[src/rtl/paddle_ctrl_p.sv]
// Paddle controller for the single-player pong datapath.
// Keeps the paddle's left-edge x on a fixed screen row and moves it once per
// divided movement tick from the active-low board keys, saturating at the
// bounds. Every move or restart streams an erase pass over the old span and a
// draw pass over the new span to the plotter over a valid/ready handshake.
// Optional build macro: PADDLE_ACCEL_EN doubles the step after a sustained
// same-direction hold (8th consecutive accepted tick onward).
module paddle_ctrl_p #(
    parameter int PAD_W    = 25,
    parameter int X_MIN    = 15,
    parameter int X_MAX    = 103,
    parameter int X_START  = 60,
    parameter int Y_ROW    = 119,
    parameter int TICK_DIV = 1250000,
    parameter int STEP     = 1
) (
    input  logic       clock,
    input  logic       reset,
    input  logic       key_left,
    input  logic       key_right,
    input  logic       game_over,
    input  logic [6:0] ball_y,
    output logic [7:0] paddle_x,
    output logic [7:0] plot_x,
    output logic [6:0] plot_y,
    output logic [2:0] colour,
    output logic       plot_valid,
    input  logic       plot_ready,
    output logic       busy
);

    localparam int                 CNT_W     = (TICK_DIV > 2) ? $clog2(TICK_DIV) : 1;
    localparam logic [CNT_W-1:0]   TICK_LAST = CNT_W'(TICK_DIV - 1);
    localparam logic [5:0]         IDX_LAST  = 6'(PAD_W - 1);
    localparam logic signed [8:0]  X_MIN_S   = 9'(X_MIN);
    localparam logic signed [8:0]  X_MAX_S   = 9'(X_MAX);
    localparam logic [7:0]         X_MIN_8   = 8'(X_MIN);
    localparam logic [7:0]         X_MAX_8   = 8'(X_MAX);
    localparam logic [7:0]         X_START_8 = 8'(X_START);
    localparam logic [6:0]         Y_ROW_7   = 7'(Y_ROW);
    localparam logic [2:0]         COL_ERASE = 3'b000;
    localparam logic [2:0]         COL_DRAW  = 3'b111;

    typedef enum logic [1:0] {
        ST_INIT  = 2'd0,
        ST_IDLE  = 2'd1,
        ST_ERASE = 2'd2,
        ST_DRAW  = 2'd3
    } state_t;

    logic [CNT_W-1:0]  tick_cnt_r;
    logic              tick_s;
    state_t            state_r;
    logic [5:0]        idx_r;
    logic [5:0]        idx_nxt_s;
    logic [7:0]        old_x_r;
    logic              pending_r;
    logic              restart_req_s;
    logic              move_left_s;
    logic              move_right_s;
    logic signed [8:0] step_s;
    logic signed [8:0] cand_s;
    logic [7:0]        new_x_s;
    logic              move_go_s;

`ifdef PADDLE_ACCEL_EN
    logic [2:0]        hold_cnt_r;
    logic              hold_dir_r;
`endif

    // Decode keys, pick the step size, and compute the saturated target x.
    always_comb begin
        move_left_s  = (key_left == 1'b0) && (key_right == 1'b1);
        move_right_s = (key_left == 1'b1) && (key_right == 1'b0);
`ifdef PADDLE_ACCEL_EN
        if ((hold_cnt_r == 3'd7) && (hold_dir_r == move_right_s)) begin
            step_s = 9'(2 * STEP);
        end else begin
            step_s = 9'(STEP);
        end
`else
        step_s = 9'(STEP);
`endif
        cand_s  = $signed({1'b0, paddle_x});
        new_x_s = paddle_x;
        if (move_left_s) begin
            cand_s = $signed({1'b0, paddle_x}) - step_s;
            if (cand_s < X_MIN_S) begin
                new_x_s = X_MIN_8;
            end else begin
                new_x_s = cand_s[7:0];
            end
        end else if (move_right_s) begin
            cand_s = $signed({1'b0, paddle_x}) + step_s;
            if (cand_s > X_MAX_S) begin
                new_x_s = X_MAX_8;
            end else begin
                new_x_s = cand_s[7:0];
            end
        end else begin
            new_x_s = paddle_x;
        end
    end

    // Tick, restart and move qualification; ticks outside IDLE are dropped.
    always_comb begin
        tick_s        = (tick_cnt_r == TICK_LAST);
        restart_req_s = game_over && (ball_y > 7'd115);
        idx_nxt_s     = idx_r + 6'd1;
        move_go_s     = tick_s && (state_r == ST_IDLE) &&
                        (move_left_s || move_right_s) && (new_x_s != paddle_x);
    end

    // Free-running movement tick divider.
    always_ff @(posedge clock) begin
        if (reset) begin
            tick_cnt_r <= '0;
        end else if (tick_s) begin
            tick_cnt_r <= '0;
        end else begin
            tick_cnt_r <= tick_cnt_r + CNT_W'(1);
        end
    end

    // Remember a restart request until the FSM is free to act on it.
    always_ff @(posedge clock) begin
        if (reset) begin
            pending_r <= 1'b0;
        end else if (restart_req_s) begin
            pending_r <= 1'b1;
        end else if (state_r == ST_IDLE) begin
            pending_r <= 1'b0;
        end else begin
            pending_r <= pending_r;
        end
    end

    // Redraw FSM: owns paddle position and all registered plot outputs.
    always_ff @(posedge clock) begin
        if (reset) begin
            state_r    <= ST_INIT;
            idx_r      <= 6'd0;
            old_x_r    <= X_START_8;
            paddle_x   <= X_START_8;
            plot_x     <= 8'd0;
            plot_y     <= Y_ROW_7;
            colour     <= COL_ERASE;
            plot_valid <= 1'b0;
            busy       <= 1'b0;
        end else begin
            plot_y <= Y_ROW_7;
            case (state_r)
                ST_INIT: begin
                    // Screen is blank after reset, so go straight to drawing.
                    idx_r      <= 6'd0;
                    state_r    <= ST_DRAW;
                    plot_x     <= paddle_x;
                    colour     <= COL_DRAW;
                    plot_valid <= 1'b1;
                    busy       <= 1'b1;
                end
                ST_IDLE: begin
                    if (pending_r) begin
                        old_x_r    <= paddle_x;
                        paddle_x   <= X_START_8;
                        idx_r      <= 6'd0;
                        state_r    <= ST_ERASE;
                        plot_x     <= paddle_x;
                        colour     <= COL_ERASE;
                        plot_valid <= 1'b1;
                        busy       <= 1'b1;
                    end else if (move_go_s) begin
                        old_x_r    <= paddle_x;
                        paddle_x   <= new_x_s;
                        idx_r      <= 6'd0;
                        state_r    <= ST_ERASE;
                        plot_x     <= paddle_x;
                        colour     <= COL_ERASE;
                        plot_valid <= 1'b1;
                        busy       <= 1'b1;
                    end else begin
                        plot_valid <= 1'b0;
                        busy       <= 1'b0;
                    end
                end
                ST_ERASE: begin
                    if (plot_valid && plot_ready) begin
                        if (idx_r == IDX_LAST) begin
                            state_r <= ST_DRAW;
                            idx_r   <= 6'd0;
                            plot_x  <= paddle_x;
                            colour  <= COL_DRAW;
                        end else begin
                            idx_r  <= idx_nxt_s;
                            plot_x <= old_x_r + {2'b00, idx_nxt_s};
                        end
                    end else begin
                        plot_valid <= plot_valid;
                    end
                end
                ST_DRAW: begin
                    if (plot_valid && plot_ready) begin
                        if (idx_r == IDX_LAST) begin
                            state_r    <= ST_IDLE;
                            idx_r      <= 6'd0;
                            plot_valid <= 1'b0;
                            busy       <= 1'b0;
                        end else begin
                            idx_r  <= idx_nxt_s;
                            plot_x <= paddle_x + {2'b00, idx_nxt_s};
                        end
                    end else begin
                        plot_valid <= plot_valid;
                    end
                end
                default: begin
                    state_r    <= ST_INIT;
                    plot_valid <= 1'b0;
                    busy       <= 1'b0;
                end
            endcase
        end
    end

`ifdef PADDLE_ACCEL_EN
    // Count consecutive accepted same-direction ticks; any break restarts it.
    always_ff @(posedge clock) begin
        if (reset) begin
            hold_cnt_r <= 3'd0;
            hold_dir_r <= 1'b0;
        end else if (!move_left_s && !move_right_s) begin
            hold_cnt_r <= 3'd0;
        end else if ((state_r == ST_IDLE) && pending_r) begin
            hold_cnt_r <= 3'd0;
        end else if (tick_s && (state_r == ST_IDLE)) begin
            hold_dir_r <= move_right_s;
            if ((new_x_s == paddle_x) ||
                (move_left_s && (new_x_s == X_MIN_8)) ||
                (move_right_s && (new_x_s == X_MAX_8))) begin
                hold_cnt_r <= 3'd0;
            end else if ((hold_cnt_r != 3'd0) && (hold_dir_r == move_right_s)) begin
                hold_cnt_r <= (hold_cnt_r == 3'd7) ? 3'd7 : (hold_cnt_r + 3'd1);
            end else begin
                hold_cnt_r <= 3'd1;
            end
        end else begin
            hold_cnt_r <= hold_cnt_r;
        end
    end
`endif

endmodule

[config.mk]
export PLATFORM = asap7
export DESIGN_NAME = paddle_ctrl_p
export DESIGN_NICKNAME = d
export VERILOG_FILES = /design/src/rtl/paddle_ctrl_p.sv
export SDC_FILE = /design/constraint.sdc
export NUM_CORES = 1
export LEC_CHECK = 0
export BUFFER_PORTS_ARGS = -buffer_cell BUFx4_ASAP7_75t_R
export CAP_MARGIN = 20
export CORE_ASPECT_RATIO = 1.2
export CORE_MARGIN = 2
export CORE_UTILIZATION = 37
export CORNER = TC
export CTS_BUF_LIST = BUFx2_ASAP7_75t_R BUFx4_ASAP7_75t_R BUFx8_ASAP7_75t_R
export CTS_CLUSTER_SIZE = 16
export DETAILED_ROUTE_END_ITERATION = 10
export GPL_ROUTABILITY_DRIVEN = 0
export MAX_ROUTING_LAYER = M5
export PLACE_DENSITY = 0.6
export SYNTH_ARGS = -nofsm -noshare
export SYNTH_HDL_FRONTEND = slang
export SYNTH_SLANG_ARGS = --single-unit
[constraint.sdc]
# times in ps, capacitances in fF
create_clock -name clock -period 910 [get_ports clock]
set_clock_uncertainty 5 [all_clocks]
set_input_delay 91 -clock clock [delete_from_list [all_inputs] [get_ports clock]]
set_output_delay 91 -clock clock [all_outputs]
set_load 0.5 [all_outputs]
Word level (Yosys, flattened, before mapping). Index checks and enable logic that the tools add are counted.

Flip-flop bits (word level): 59. Logic and storage cells: 94. Bits of input ports: 13.

Add/subtract/negate cells: 6. Bitwise logic cells: 3. Reductions and logical operators: 22. Muxes and demuxes: 37. Equality and inequality tests: 13. Magnitude comparators: 3.

Operator list (count): $mux 8 (12); $pmux 8 s4 (1); $mux 6 (4); $add 21x1->21 const B (1); $eq 21x21->1 const B (1); $pmux 6 s3 (1); $add 8x6->8 (2); $mux 2 (6); $mux 3 (4); $ne 2x2->1 const B (5); $add 8x1->9 const B (1); $gt 9x8->1 const B (1); $lt 9x5->1 const B (1); $pmux 3 s3 (1); $sub 8x1->9 const B (1); $ne 8x8->1 (1); $pmux 2 s4 (1); $reduce_and 4->1 (2); $gt 7x7->1 const B (1); $logic_and 1x1->1 (7); $add 6x1->6 const B (1); $eq 6x5->1 const B (1); $mux 1 (6); $reduce_and 3->1 (2); 13 further kinds (20).

Logic depth before layout (Yosys ltp). Gate-level depths: netlist of the first run.

Depth after elaboration: 10. Gate-level depth with buffers: 16. Gate-level depth less buffers: 16.

Least setup slack after synthesis of the first run. No wires, ideal clock.

Path kind: register -> register. From: reg paddle_x[0]. To: reg plot_x[7]. Library setup time: 20.1 ps. Stages on the path, launching flop included: 15. Path slack: 415.9 ps. Arrival: 469.1 ps. Buffers on the path: 1. Cells stage by stage: DFFHQNx1 BUFx2 INVx1 AND2x2 FAx1 FAx1 INVx1 MAJx2 MAJx2 FAx1 INVx1 OR5x1 OA211x2 OA211x2 AOI211x1.

Word-level cells in the longest chain between the ends: 9. Elaborated cells between the ends (all ways): 16. Those cells by class: 3 x add/sub; 2 x order compare; 2 x eq/ne; 7 x mux; 2 x reduce/logical.

Ends and longest elaborated chain: start: declaration (line 23) `output logic [7:0] paddle_x,`; start signal: assignment (line 174) `paddle_x <= new_x_s;`; $add 8x1->9 (line 94) `cand_s = $signed({1'b0, paddle_x}) + step_s;`; $gt 9x8->1 (line 95) `if (cand_s > X_MAX_S) begin`; $mux 8 (line 95); $mux 8 (line 93) `end else if (move_right_s) begin`; $mux 8 (line 86) `if (move_left_s) begin`; $ne 8x8->1 (line 111) `(move_left_s || move_right_s) && (new_x_s != paddle_x);`; $logic_and 1x1->1 (line 111); $ne 3x3->1 (no source line); $reduce_and 4->1 (no source line); end signal: assignment (line 157) `plot_x <= paddle_x;`; end signal: assignment (line 168) `plot_x <= paddle_x;`; end signal: assignment (line 177) `plot_x <= paddle_x;`; end: declaration (line 24) `output logic [7:0] plot_x,`.

Several ways; a longest one is shown, not always the timed one. The select of a mux whose other input is x is not followed. A chain may end at the register's enable or synchronous reset.

Final worst setup path of the first run.
From: reg paddle_x[5]. To: reg old_x_r[0].

Word-level cells in the longest chain between the ends: 9. Elaborated cells between the ends (all ways): 12. Those cells by class: 2 x add/sub; 2 x order compare; 1 x eq/ne; 4 x mux; 3 x reduce/logical.

Ends and longest elaborated chain: $add 8x1->9 (line 94); $gt 9x8->1 (line 95); $mux 8 (line 95); $mux 8 (line 93); $mux 8 (line 86); $ne 8x8->1 * (line 111); $logic_and 1x1->1 * (line 111); $reduce_bool 2->1 (no source line) *; $reduce_and 2->1 (no source line) *; end signal: assignment (line 164) `old_x_r <= paddle_x;`; end signal: assignment (line 173) `old_x_r <= paddle_x;`; end: declaration (line 56) `logic [7:0] old_x_r;`.

Every way passes the cells marked *; elsewhere a longest branch is shown, timed or not.

==> results.py, run 1 <==
metrics = {
    "run_status": {
        "status": "completed",
    },
    "floorplan": {
        "die_height_um": 17.8,
        "die_width_um": 15.5,
        "fp.dieArea_um2": 277,
        "placementRows": 50,
        "core_area_um2": 155,
        "top_ports": 41,
        "initial_core_util_pct": 38.2,
    },
    "power": {
        "finalPower_w": 0.000150,
        "ir_drop_uv": 921,
        "leakage_nw": 56.8,
        "power_per_cell_area_mw_per_mm2": 2380,
    },
    "layout": {
        "final_core_utilization_pct": 40.8,
        "multi_input_comb_area_um2": 37.5,
        "sequential_cell_area_um2": 16.3,
        "antenna_cells": 0,
        "area.growth.synth_to_final_pct": 6.84,
        "finalNetCount": 517,
        "num-fill-cells": 794,
        "fraction_of_layout_instances_using_a_drive_strength_above_1_pct": 27.8,
    },
    "synth": {
        "synth_top_flop_cell": "DFFHQNx1_ASAP7_75t_R",
        "synth.top_cells.by_count": "DFFHQNx1_ASAP7_75t_R, INVx1_ASAP7_75t_R, NAND2x1_ASAP7_75t_R, AND3x1_ASAP7_75t_R, AO21x1_ASAP7_75t_R",
        "synth.area.top_cells": "DFFHQNx1_ASAP7_75t_R, NAND2x1_ASAP7_75t_R, AND3x1_ASAP7_75t_R, AO21x1_ASAP7_75t_R, OA211x2_ASAP7_75t_R",
        "netlist_area_um2": 59.1,
        "sequential_fraction_of_the_synthesis_area_pct": 27.6,
        "yosysTopAreaCellShare_pct": 27.6,
        "most_common_cell_in_the_synthesized_netlist": "DFFHQNx1_ASAP7_75t_R",
        "netlist_instances": 492,
        "synth.avg_cell_area_um2": 0.120,
        "yosys.cell_types.count": 41,
        "synth_async_sr_flop_share_pct": 0,
        "synth.ff_latch_count": 56,
        "post-synth-top-area-cell": "DFFHQNx1_ASAP7_75t_R",
        "yosys_warnings": 1,
    },
    "cts": {
        "ctsHtreeMaxLevel": 2,
        "cts_hold_repair.buffers": 0,
        "clock_latency_late_sink_ps": 63,
        "cts.clk_slew.worst_paths_ps": 34,
        "post-cts-setup-buffers": 0,
        "cts_resized": 0,
        "cts_buffers": 5,
        "cts-root-to-sink-buffers": 2,
        "clk_root_buffer_cell": "BUFx4_ASAP7_75t_R",
        "tritoncts_clock_tree": "done",
        "clock_sink_count": 56,
    },
    "placement": {
        "hpwl_um": 920,
        "count_of_input_and_output_buffers": 31,
    },
    "worst_setup_path": {
        "cp_data_required_time_ps": 955,
        "critical_r2r_capture": "old_x_r[0]",
        "crit_arrival_ps": 611,
        "r2r_cells": 8,
        "worstSetupStartpointType": "register",
        "worstReg2RegStart": "paddle_x[5]",
        "category_of_the_most_critical_setup_path": "register to register",
        "critical_path.max_fanout": 28,
        "regToRegSetupSlack_ps": 344,
        "critPathCaptureType": "register",
    },
    "sta": {
        "max_slew_margin_pct": 36.1,
        "setup_repair_after_global_routing_missed_its_margin": "false",
        "maxSlewViolCount": 0,
        "maxClockFrequency_ghz": 1.77,
        "layout_min_cycle_time_ps": 566,
        "period_share_pct": 62.3,
        "finalSetupViolCount": 0,
        "fin_setup_tns_ps": 0,
        "final-hold-violation-count": 0,
        "timing_worst_slew_pin_value_ps": 204,
    },
    "hold_path": {
        "hold_path_class": "register to register",
        "hold_path.startpoint": "plot_x[0]",
        "hold_path_depth": 1,
        "min_delay_worst_endpoint": "plot_x[0]",
    },
    "route": {
        "dr_wl_m4_um": 78,
        "routed_via_density": 7.10,
        "routed-via-count": 4234,
        "drtPass1Iterations": 3,
        "final_antenna_net_count": 0,
        "detail_route.wirelength.m2_um": 461,
        "initialDrtViolationCount": 114,
        "postRouteWirelength_um": 1220,
        "drt-wirelength-per-cell_um": 2.04,
        "detail_route.drc_violations": 0,
        "detailroute.wirelength.m3_um": 655,
    },
    "grt": {
        "grt.overflow.total": 0,
        "via_count_of_the_first_global_routing_pass": 4011,
        "grt_pass1_wl_um": 1960,
        "pin_count_of_the_biggest_net_entering_global_routing": 29,
        "grt_usage_pct": 6.87,
    },
    "flow_run": {
        "number_of_max_capacitance_violations_reported": 0,
    },
}
==> where the power goes <==
| part | total (W) | leakage, nW | switching [W] | internal [W] |
|---|---|---|---|---|
| combinational | 0.0000308 | 43.5 | 0.0000153 | 0.0000155 |
| clock | 0.0000395 | 1.03 | 0.0000271 | 0.0000124 |
| sequential | 0.0000797 | 12.3 | 0.00000390 | 0.0000757 |
| total | 0.000150 | 56.8 | 0.0000462 | 0.000104 |
==> registers in the layout, indices dropped and copies added (netlist names) <==
signal,cells
colour,1
idx_r,6
old_x_r,8
paddle_x,8
pending_r,1
plot_valid,1
plot_x,8
state_r,2
tick_cnt_r,21
==> per-stage QoR <==
stage	std cells	hold slack (ps)	instance area, um2	setup slack, ps
after floorplan	497	51.4	59.3	416
after global placement	588	53.0	62.3	353
after detailed placement	588	53.5	62.3	348
after CTS	596	53.1	63.1	348
after global routing	596	56.3	63.1	324
final	596	52.6	63.1	344
==> layer usage <==
| metal | part of all wire [%] | track usage, % |
|---|---|---|
| M2 | 38 | 11.0 |
| M7 | 0 | - |
| M4 | 6.4 | 1.56 |
| M6 | 0 | - |
| M3 | 54 | 11.7 |
| M5 | 1.6 | 1.04 |
==> cells by family after synthesis <==
group,after synthesis,share of synthesized area [%]
flip-flops,56,27.6
buffers and inverters,88,8.81
AND/OR/NAND/NOR,191,30.6
AO/OA/AOI/OAI,128,24.9
other,2,0.148
XOR/XNOR,15,4.10
adder cells (fa/ha/maj),12,3.78
==> worst max-delay path by stage <==
| stage | from | to | slack, ps | cells after the start |
|---|---|---|---|---|
| global route | paddle_x[5] | old_x_r[1] | 324 | 8 |
| detailed placement | paddle_x[5] | old_x_r[1] | 348 | 8 |
| CTS | paddle_x[5] | old_x_r[1] | 348 | 8 |
| finish | paddle_x[5] | old_x_r[0] | 344 | 8 |
| global placement | paddle_x[5] | old_x_r[1] | 353 | 8 |
| floorplan | paddle_x[0] | plot_x[7] | 416 | 14 |
==> cell usage in the layout, fill, tap and decap left out, types with 7 or more instances in the layout <==
cell / count
AOI21x1_ASAP7_75t_R: 18
OA21x2_ASAP7_75t_R: 19
OR4x1_ASAP7_75t_R: 10
AO21x1_ASAP7_75t_R: 34
OR3x1_ASAP7_75t_R: 29
AND2x2_ASAP7_75t_R: 18
OR2x2_ASAP7_75t_R: 14
NOR2x1_ASAP7_75t_R: 17
AND3x1_ASAP7_75t_R: 34
FAx1_ASAP7_75t_R: 9
NAND2x1_ASAP7_75t_R: 39
OA211x2_ASAP7_75t_R: 25
INVx1_ASAP7_75t_R: 48
DFFHQNx1_ASAP7_75t_R: 56
AND4x1_ASAP7_75t_R: 7
BUFx4_ASAP7_75t_R: 36
XNOR2x2_ASAP7_75t_R: 9
==> critical path, stage by stage (launching register included) <==
cell and delay (ps):
DFFHQNx1_ASAP7_75t_R 133, AND4x1_ASAP7_75t_R 80, NOR3x1_ASAP7_75t_R 48, AO32x1_ASAP7_75t_R 42
AO221x1_ASAP7_75t_R 34, OR4x1_ASAP7_75t_R 40, OA31x2_ASAP7_75t_R 62, NAND2x2_ASAP7_75t_R 61
OA211x2_ASAP7_75t_R 41
==> cell type report <==
cell class                      instances  share of cell area, %
Inverter                               48                   3.33
Multi-Input combinational cell        346                   59.3
Tie cell                                7                  0.485
Timing Repair Buffer                   31                   5.01
Clock buffer                            5                  0.809
Sequential cell                        56                   25.9
Clock inverter                          3                  0.531
Tap cell                              100                   4.62
Power figures use the tool's default switching activity.
==> run 2: changes to the inputs <==
Settings changed: PLACE_DENSITY 0.6 to 0.62.
Clock period 910 ps to 450 ps, I/O delays scaled along.
==> run 2 against run 1 <==
  * The flow now finishes with violations (setup timing)
  * Worst hold slack lost 41 ps
  * Sequential cell count unchanged
  * Final cell count increased by 8.6%
  * Sequential share of layout area decreased by 1.9 points
  * Core utilization is 3.4 points higher
  * Wire length rose by 9.0%
  * Highest routed layer unchanged
==> results.py, run 2 (synthesis results as in run 1) <==
metrics = {
    "run_status": {
        "status": "complete, but fails checks",
        "violated_checks": "setup timing",
    },
    "worst_setup_path": {
        "critPathSlowestCell": "DFFHQNx1_ASAP7_75t_R",
        "critical_path.max_fanout": 3,
        "worst_setup_path_endpoint": "plot_x[7]",
        "critical_r2r_capture": "plot_x[7]",
        "critPathMaxStageDelay_ps": 66,
        "critical_path.startpoint": "idx_r[0]",
        "critPathCaptureType": "register",
        "r2r_cells": 15,
        "category_of_the_most_critical_setup_path": "register to register",
        "path_cells": "XNOR2x2, FAx1, INVx1, FAx1, INVx1, FAx1, INVx1, FAx1, INVx1, FAx1, AOI21x1, OR4x1, OA211x2, OA211x2, AOI211x1",
        "regToRegSetupSlack_ps": -33,
        "cp_data_required_time_ps": 495,
        "crit_arrival_ps": 528,
        "worstSetupStartpointType": "register",
        "critical_path.most_common_cell": "FAx1_ASAP7_75t_R",
        "worstReg2RegStart": "idx_r[0]",
    },
    "power": {
        "power_per_cell_area_mw_per_mm2": 4500,
        "ir_drop_uv": 1440,
        "finalPower_w": 0.000308,
        "leakage_nw": 67.3,
    },
    "floorplan": {
        "core_area_um2": 155,
        "initial_core_util_pct": 38.2,
        "die_width_um": 15.5,
        "top_ports": 41,
        "fp.dieArea_um2": 277,
        "placementRows": 50,
        "die_height_um": 17.8,
    },
    "route": {
        "routed_via_density": 7.12,
        "initialDrtViolationCount": 101,
        "final_antenna_net_count": 0,
        "dr_wl_m4_um": 90,
        "detailroute.wirelength.m3_um": 684,
        "detail_route.drc_violations": 0,
        "drtPass1Iterations": 2,
        "drt-wirelength-per-cell_um": 2.05,
        "postRouteWirelength_um": 1320,
        "detail_route.wirelength.m2_um": 528,
        "routed-via-count": 4608,
    },
    "hold_path": {
        "hold_path_class": "input pin to register",
        "hold_path.startpoint": "reset",
    },
    "layout": {
        "area.growth.synth_to_final_pct": 15.7,
        "final_core_utilization_pct": 44.2,
        "layoutNonFillerInstCount": 647,
        "antenna_cells": 0,
        "num-fill-cells": 789,
        "fraction_of_layout_instances_using_a_drive_strength_above_1_pct": 35.5,
        "top_register": "tick_cnt_r",
        "multi_input_comb_area_um2": 37.9,
        "finalNetCount": 568,
        "largest_register_ffs": 21,
        "sequential_cell_area_um2": 16.4,
        "final_cell_mix": "DFFHQNx1_ASAP7_75t_R, INVx1_ASAP7_75t_R, BUFx3_ASAP7_75t_R, NAND2x1_ASAP7_75t_R, BUFx4_ASAP7_75t_R",
        "layout.cells.most_common": "DFFHQNx1_ASAP7_75t_R",
    },
    "placement": {
        "hpwl_um": 1020,
        "dp_cells": 629,
        "count_of_input_and_output_buffers": 31,
        "pre_cts_slack_ps": -37.4,
    },
    "cts": {
        "clk_root_buffer_cell": "BUFx4_ASAP7_75t_R",
        "clock_latency_late_sink_ps": 62,
        "cts.clk_slew.worst_paths_ps": 33,
        "clock_sink_count": 56,
        "tritoncts_clock_tree": "done",
        "cts-root-to-sink-buffers": 2,
        "cts_buffers": 5,
        "ctsHtreeMaxLevel": 2,
    },
    "sta": {
        "maxClockFrequency_ghz": 2.07,
        "layout_setup_ws_ps": -32.9,
        "period_share_pct": 107,
        "timing_worst_slew_pin_value_ps": 133,
        "maxSlewViolCount": 0,
        "final-hold-violation-count": 0,
        "finalSetupViolCount": 3,
        "max_slew_margin_pct": 58.4,
        "layout_min_cycle_time_ps": 483,
        "setup_repair_after_global_routing_missed_its_margin": "true",
    },
    "grt": {
        "grt_usage_pct": 7.34,
        "grt.overflow.total": 0,
        "grt_pass1_wl_um": 2100,
        "pin_count_of_the_biggest_net_entering_global_routing": 24,
        "via_count_of_the_first_global_routing_pass": 4163,
    },
    "flow_run": {
        "number_of_max_capacitance_violations_reported": 0,
    },
}
## run 2: area by class of cell
type | instances | share of cell area, %
Clock buffer | 5 | 0.747
Clock inverter | 3 | 0.789
Inverter | 48 | 3.14
Multi-Input combinational cell | 348 | 55.5
Sequential cell | 56 | 23.9
Tap cell | 100 | 4.27
Tie cell | 7 | 0.448
Timing Repair Buffer | 80 | 11.2
## run 2: worst min path at each step
stage | cells past startpoint | endpoint | slack [ps]
finish | 2 | idx_r[2] | 12
global route | 2 | idx_r[2] | 13
global placement | 1 | plot_x[0] | 53
floorplan | 1 | plot_x[0] | 51
CTS | 2 | idx_r[4] | 11
detailed placement | 1 | plot_x[7] | 54
## run 2: worst max-delay path, delay by kind of cell, from the launching register on
kind                     cells  cell delay, ps
AO/OA/AOI/OAI                4             107
XOR/XNOR                     1              46
adder cells (fa/ha/maj)      5             136
buffers and inverters        4              72
flip-flops                   1              66
AND/OR/NAND/NOR              1              38
## run 2: per-stage QoR
stage	instance area, um2	setup TNS [ps]	hold slack, ps
after floorplan	59.4	-42.3	51.4
after global placement	66.1	-64.6	53.3
after detailed placement	66.1	-81.1	54.0
after CTS	67.4	-59.0	11.1
after global routing	68.4	-119	13.2
final	68.4	-58.2	11.8
## run 2: where the power goes
part           switching (W)  internal, W
Clock              0.0000532    0.0000251
Sequential        0.00000358     0.000153
Combinational      0.0000376    0.0000349
Total              0.0000944     0.000213
## run 2: metal layers
metal | part of all wire, % | GRT usage, %
M2 | 40 | 12.6
M7 | 0 | -
M3 | 52 | 12.0
M4 | 6.8 | 1.36
M5 | 1.7 | 1.17
M6 | 0 | -
## run 2: repair_timing
item	in CTS	in global routing
hold buffers	0	0
resized for setup	2	4
gates cloned	1	1
setup buffers	2	6
pin swaps	2	2
endpoints found under the setup margin	11	18
==> run 3: changes to the inputs <==
Settings changed: CELL_PAD_IN_SITES_DETAIL_PLACEMENT from default to 0, CELL_PAD_IN_SITES_GLOBAL_PLACEMENT from default to 1, CTS_CLUSTER_SIZE 16 to 20, PLACE_DENSITY 0.62 to 0.74.
==> run 3 against run 2 <==
  * The flow still finishes with violations (setup timing)
  * Die area did not move
  * Sequential share of layout area up 0.20 points
  * Final cell count down 0.93%
  * Combinational power shrank 4.8%
  * Non-clock buffer count shrank 4
  * Via count shrank 2.4%
  * Worst setup slack got worse by 3.5 ps
  * Worst hold slack barely moved
  * Design area is 1.0% lower
  * Global-route usage is essentially flat
  * Power is 0.15% higher
  * Clock power is 3.6% higher
  * Largest cell class unchanged
  * Largest power group unchanged
==> results.py, run 3 (synthesis results as in run 1) <==
metrics = {
    "layout": {
        "final_cell_mix": "DFFHQNx1_ASAP7_75t_R, INVx1_ASAP7_75t_R, BUFx3_ASAP7_75t_R, NAND2x1_ASAP7_75t_R, BUFx4_ASAP7_75t_R",
        "layout.cells.most_common": "DFFHQNx1_ASAP7_75t_R",
        "final_core_utilization_pct": 43.8,
        "largest_register_ffs": 21,
        "top_register": "tick_cnt_r",
        "finalNetCount": 562,
        "antenna_cells": 0,
        "fraction_of_layout_instances_using_a_drive_strength_above_1_pct": 34.4,
        "area.growth.synth_to_final_pct": 14.5,
    },
    "route": {
        "final_antenna_net_count": 0,
        "routed-via-count": 4499,
        "initialDrtViolationCount": 122,
        "detail_route.drc_violations": 0,
        "routed_via_density": 7.02,
        "drt-wirelength-per-cell_um": 2.04,
        "drtPass1Iterations": 2,
        "postRouteWirelength_um": 1310,
    },
    "power": {
        "ir_drop_uv": 1840,
        "finalPower_w": 0.000308,
        "switching_share_pct": 30.8,
        "seqPwrFrac_pct": 51.3,
        "p_sw_w": 0.0000950,
        "share_comb_of_total_power_pct": 22.4,
        "clkPwrFrac_pct": 26.3,
        "leakage_nw": 66.3,
        "power_per_cell_area_mw_per_mm2": 4550,
        "internal_power_w": 0.000213,
    },
    "cts": {
        "cts.clk_slew.worst_paths_ps": 36,
        "cts_buffers": 5,
        "clk_root_buffer_cell": "BUFx4_ASAP7_75t_R",
        "cts-root-to-sink-buffers": 2,
        "cts_hold_repair.buffers": 0,
        "ctsHtreeMaxLevel": 2,
        "clock_latency_late_sink_ps": 64,
        "clock_sink_count": 56,
        "tritoncts_clock_tree": "done",
    },
    "grt": {
        "grt_pass1_wl_um": 2090,
        "pin_count_of_the_biggest_net_entering_global_routing": 23,
        "grt_usage_pct": 7.38,
        "via_count_of_the_first_global_routing_pass": 4251,
        "grt.overflow.total": 0,
    },
    "placement": {
        "hpwl_um": 1010,
        "count_of_input_and_output_buffers": 31,
        "pre_cts_slack_ps": -30.1,
    },
    "sta": {
        "layout_min_cycle_time_ps": 486,
        "period_share_pct": 108,
        "layout_setup_ws_ps": -36.4,
        "finalSetupViolCount": 8,
        "final-hold-violation-count": 0,
        "maxSlewViolCount": 0,
        "timing_worst_slew_pin_value_ps": 130,
        "maxClockFrequency_ghz": 2.06,
        "setup_repair_after_global_routing_missed_its_margin": "true",
        "finalHoldWorstSlack_ps": 11.8,
        "max_slew_margin_pct": 59.4,
    },
    "worst_setup_path": {
        "worstReg2RegStart": "idx_r[0]",
        "critical_path.max_fanout": 3,
        "regToRegSetupSlack_ps": -36,
        "critPathCaptureType": "register",
        "critical_r2r_capture": "plot_x[7]",
        "worstSetupStartpointType": "register",
        "critical_path.startpoint": "idx_r[0]",
        "cp_data_required_time_ps": 492,
        "category_of_the_most_critical_setup_path": "register to register",
        "crit_arrival_ps": 528,
        "r2r_cells": 15,
        "worst_setup_path_endpoint": "plot_x[7]",
    },
    "floorplan": {
        "die_height_um": 17.8,
        "placementRows": 50,
        "fp.dieArea_um2": 277,
        "initial_core_util_pct": 38.2,
        "core_area_um2": 155,
        "die_width_um": 15.5,
        "top_ports": 41,
    },
    "run_status": {
        "violated_checks": "setup timing",
        "status": "complete, but fails checks",
    },
    "hold_path": {
        "hold_path.startpoint": "reset",
        "hold_path_class": "input pin to register",
    },
    "flow_run": {
        "number_of_max_capacitance_violations_reported": 0,
    },
}
run 3: cell types whose count changed in the layout (fill, tap and decap cells not counted), sizes merged:
| cell | delta |
|---|---|
| OA31 | -1 |
| BUF | -4 |
| NAND2 | -1 |
run 3: how the worst min path moves through the flow:
stage	endpoint	cells after the start
after detailed placement	plot_x[4]	1
final	idx_r[0]	2
after global routing	idx_r[5]	2
after global placement	plot_x[0]	1
after floorplan	plot_x[0]	1
after CTS	idx_r[5]	2
run 3: layout make-up:
type	instances	area [um2]
Fill cell	781	86.9
Multi-Input combinational cell	346	37.6
Sequential cell	56	16.3
Timing Repair Buffer	76	7.26
Tap cell	100	2.92
Inverter	48	2.14
Clock inverter	3	0.539
Clock buffer	5	0.510
Tie cell	7	0.306
run 3: per-layer routing:
metal	track usage [%]	routed length [um]	share of wire, %
M5	1.01	19	1.5
M7	-	0	0
M4	1.71	106	8.1
M3	12.7	695	53
M6	-	0	0
M2	11.8	487	37
run 3: per-stage QoR:
| step | cell area (um2) | instances | setup TNS (ps) |
|---|---|---|---|
| after detailed placement | 66.1 | 630 | -71.6 |
| after global routing | 67.7 | 641 | -204 |
| after global placement | 66.1 | 630 | -53.5 |
| final | 67.7 | 641 | -76.5 |
| after floorplan | 59.4 | 497 | -42.3 |
| after CTS | 67.7 | 641 | -73.6 |
run 3: power by group through the flow:
stage | logic (W) | registers, W | clock network [W]
after floorplan | 0.0000547 | 0.000164 | 0
after global placement | 0.0000687 | 0.000164 | 0
after detailed placement | 0.0000690 | 0.000165 | 0
after CTS | 0.0000695 | 0.000158 | 0.0000825
after global routing | 0.0000730 | 0.000158 | 0.0000864
final | 0.0000690 | 0.000158 | 0.0000811
run 3: timing repair:
| item | in CTS | in global routing |
|---|---|---|
| gates resized for setup | 2 | 0 |
| endpoints found under the hold margin | 0 | 0 |
| gates cloned | 1 | 0 |
| setup buffers | 2 | 0 |
| pin swaps | 5 | 0 |
| setup endpoints to repair | 8 | 16 |
run 3: critical path, cell delays in order, from the launching register on:
cell and delay [ps]:
DFFHQNx1_ASAP7_75t_R 67, XNOR2x2_ASAP7_75t_R 46, FAx1_ASAP7_75t_R 25, INVx1_ASAP7_75t_R 18, FAx1_ASAP7_75t_R 23, INVx1_ASAP7_75t_R 17, FAx1_ASAP7_75t_R 22, INVx1_ASAP7_75t_R 18
FAx1_ASAP7_75t_R 24, INVx1_ASAP7_75t_R 20, FAx1_ASAP7_75t_R 40, AOI21x1_ASAP7_75t_R 16, OR4x1_ASAP7_75t_R 38, OA211x2_ASAP7_75t_R 37, OA211x2_ASAP7_75t_R 38, AOI211x1_ASAP7_75t_R 15
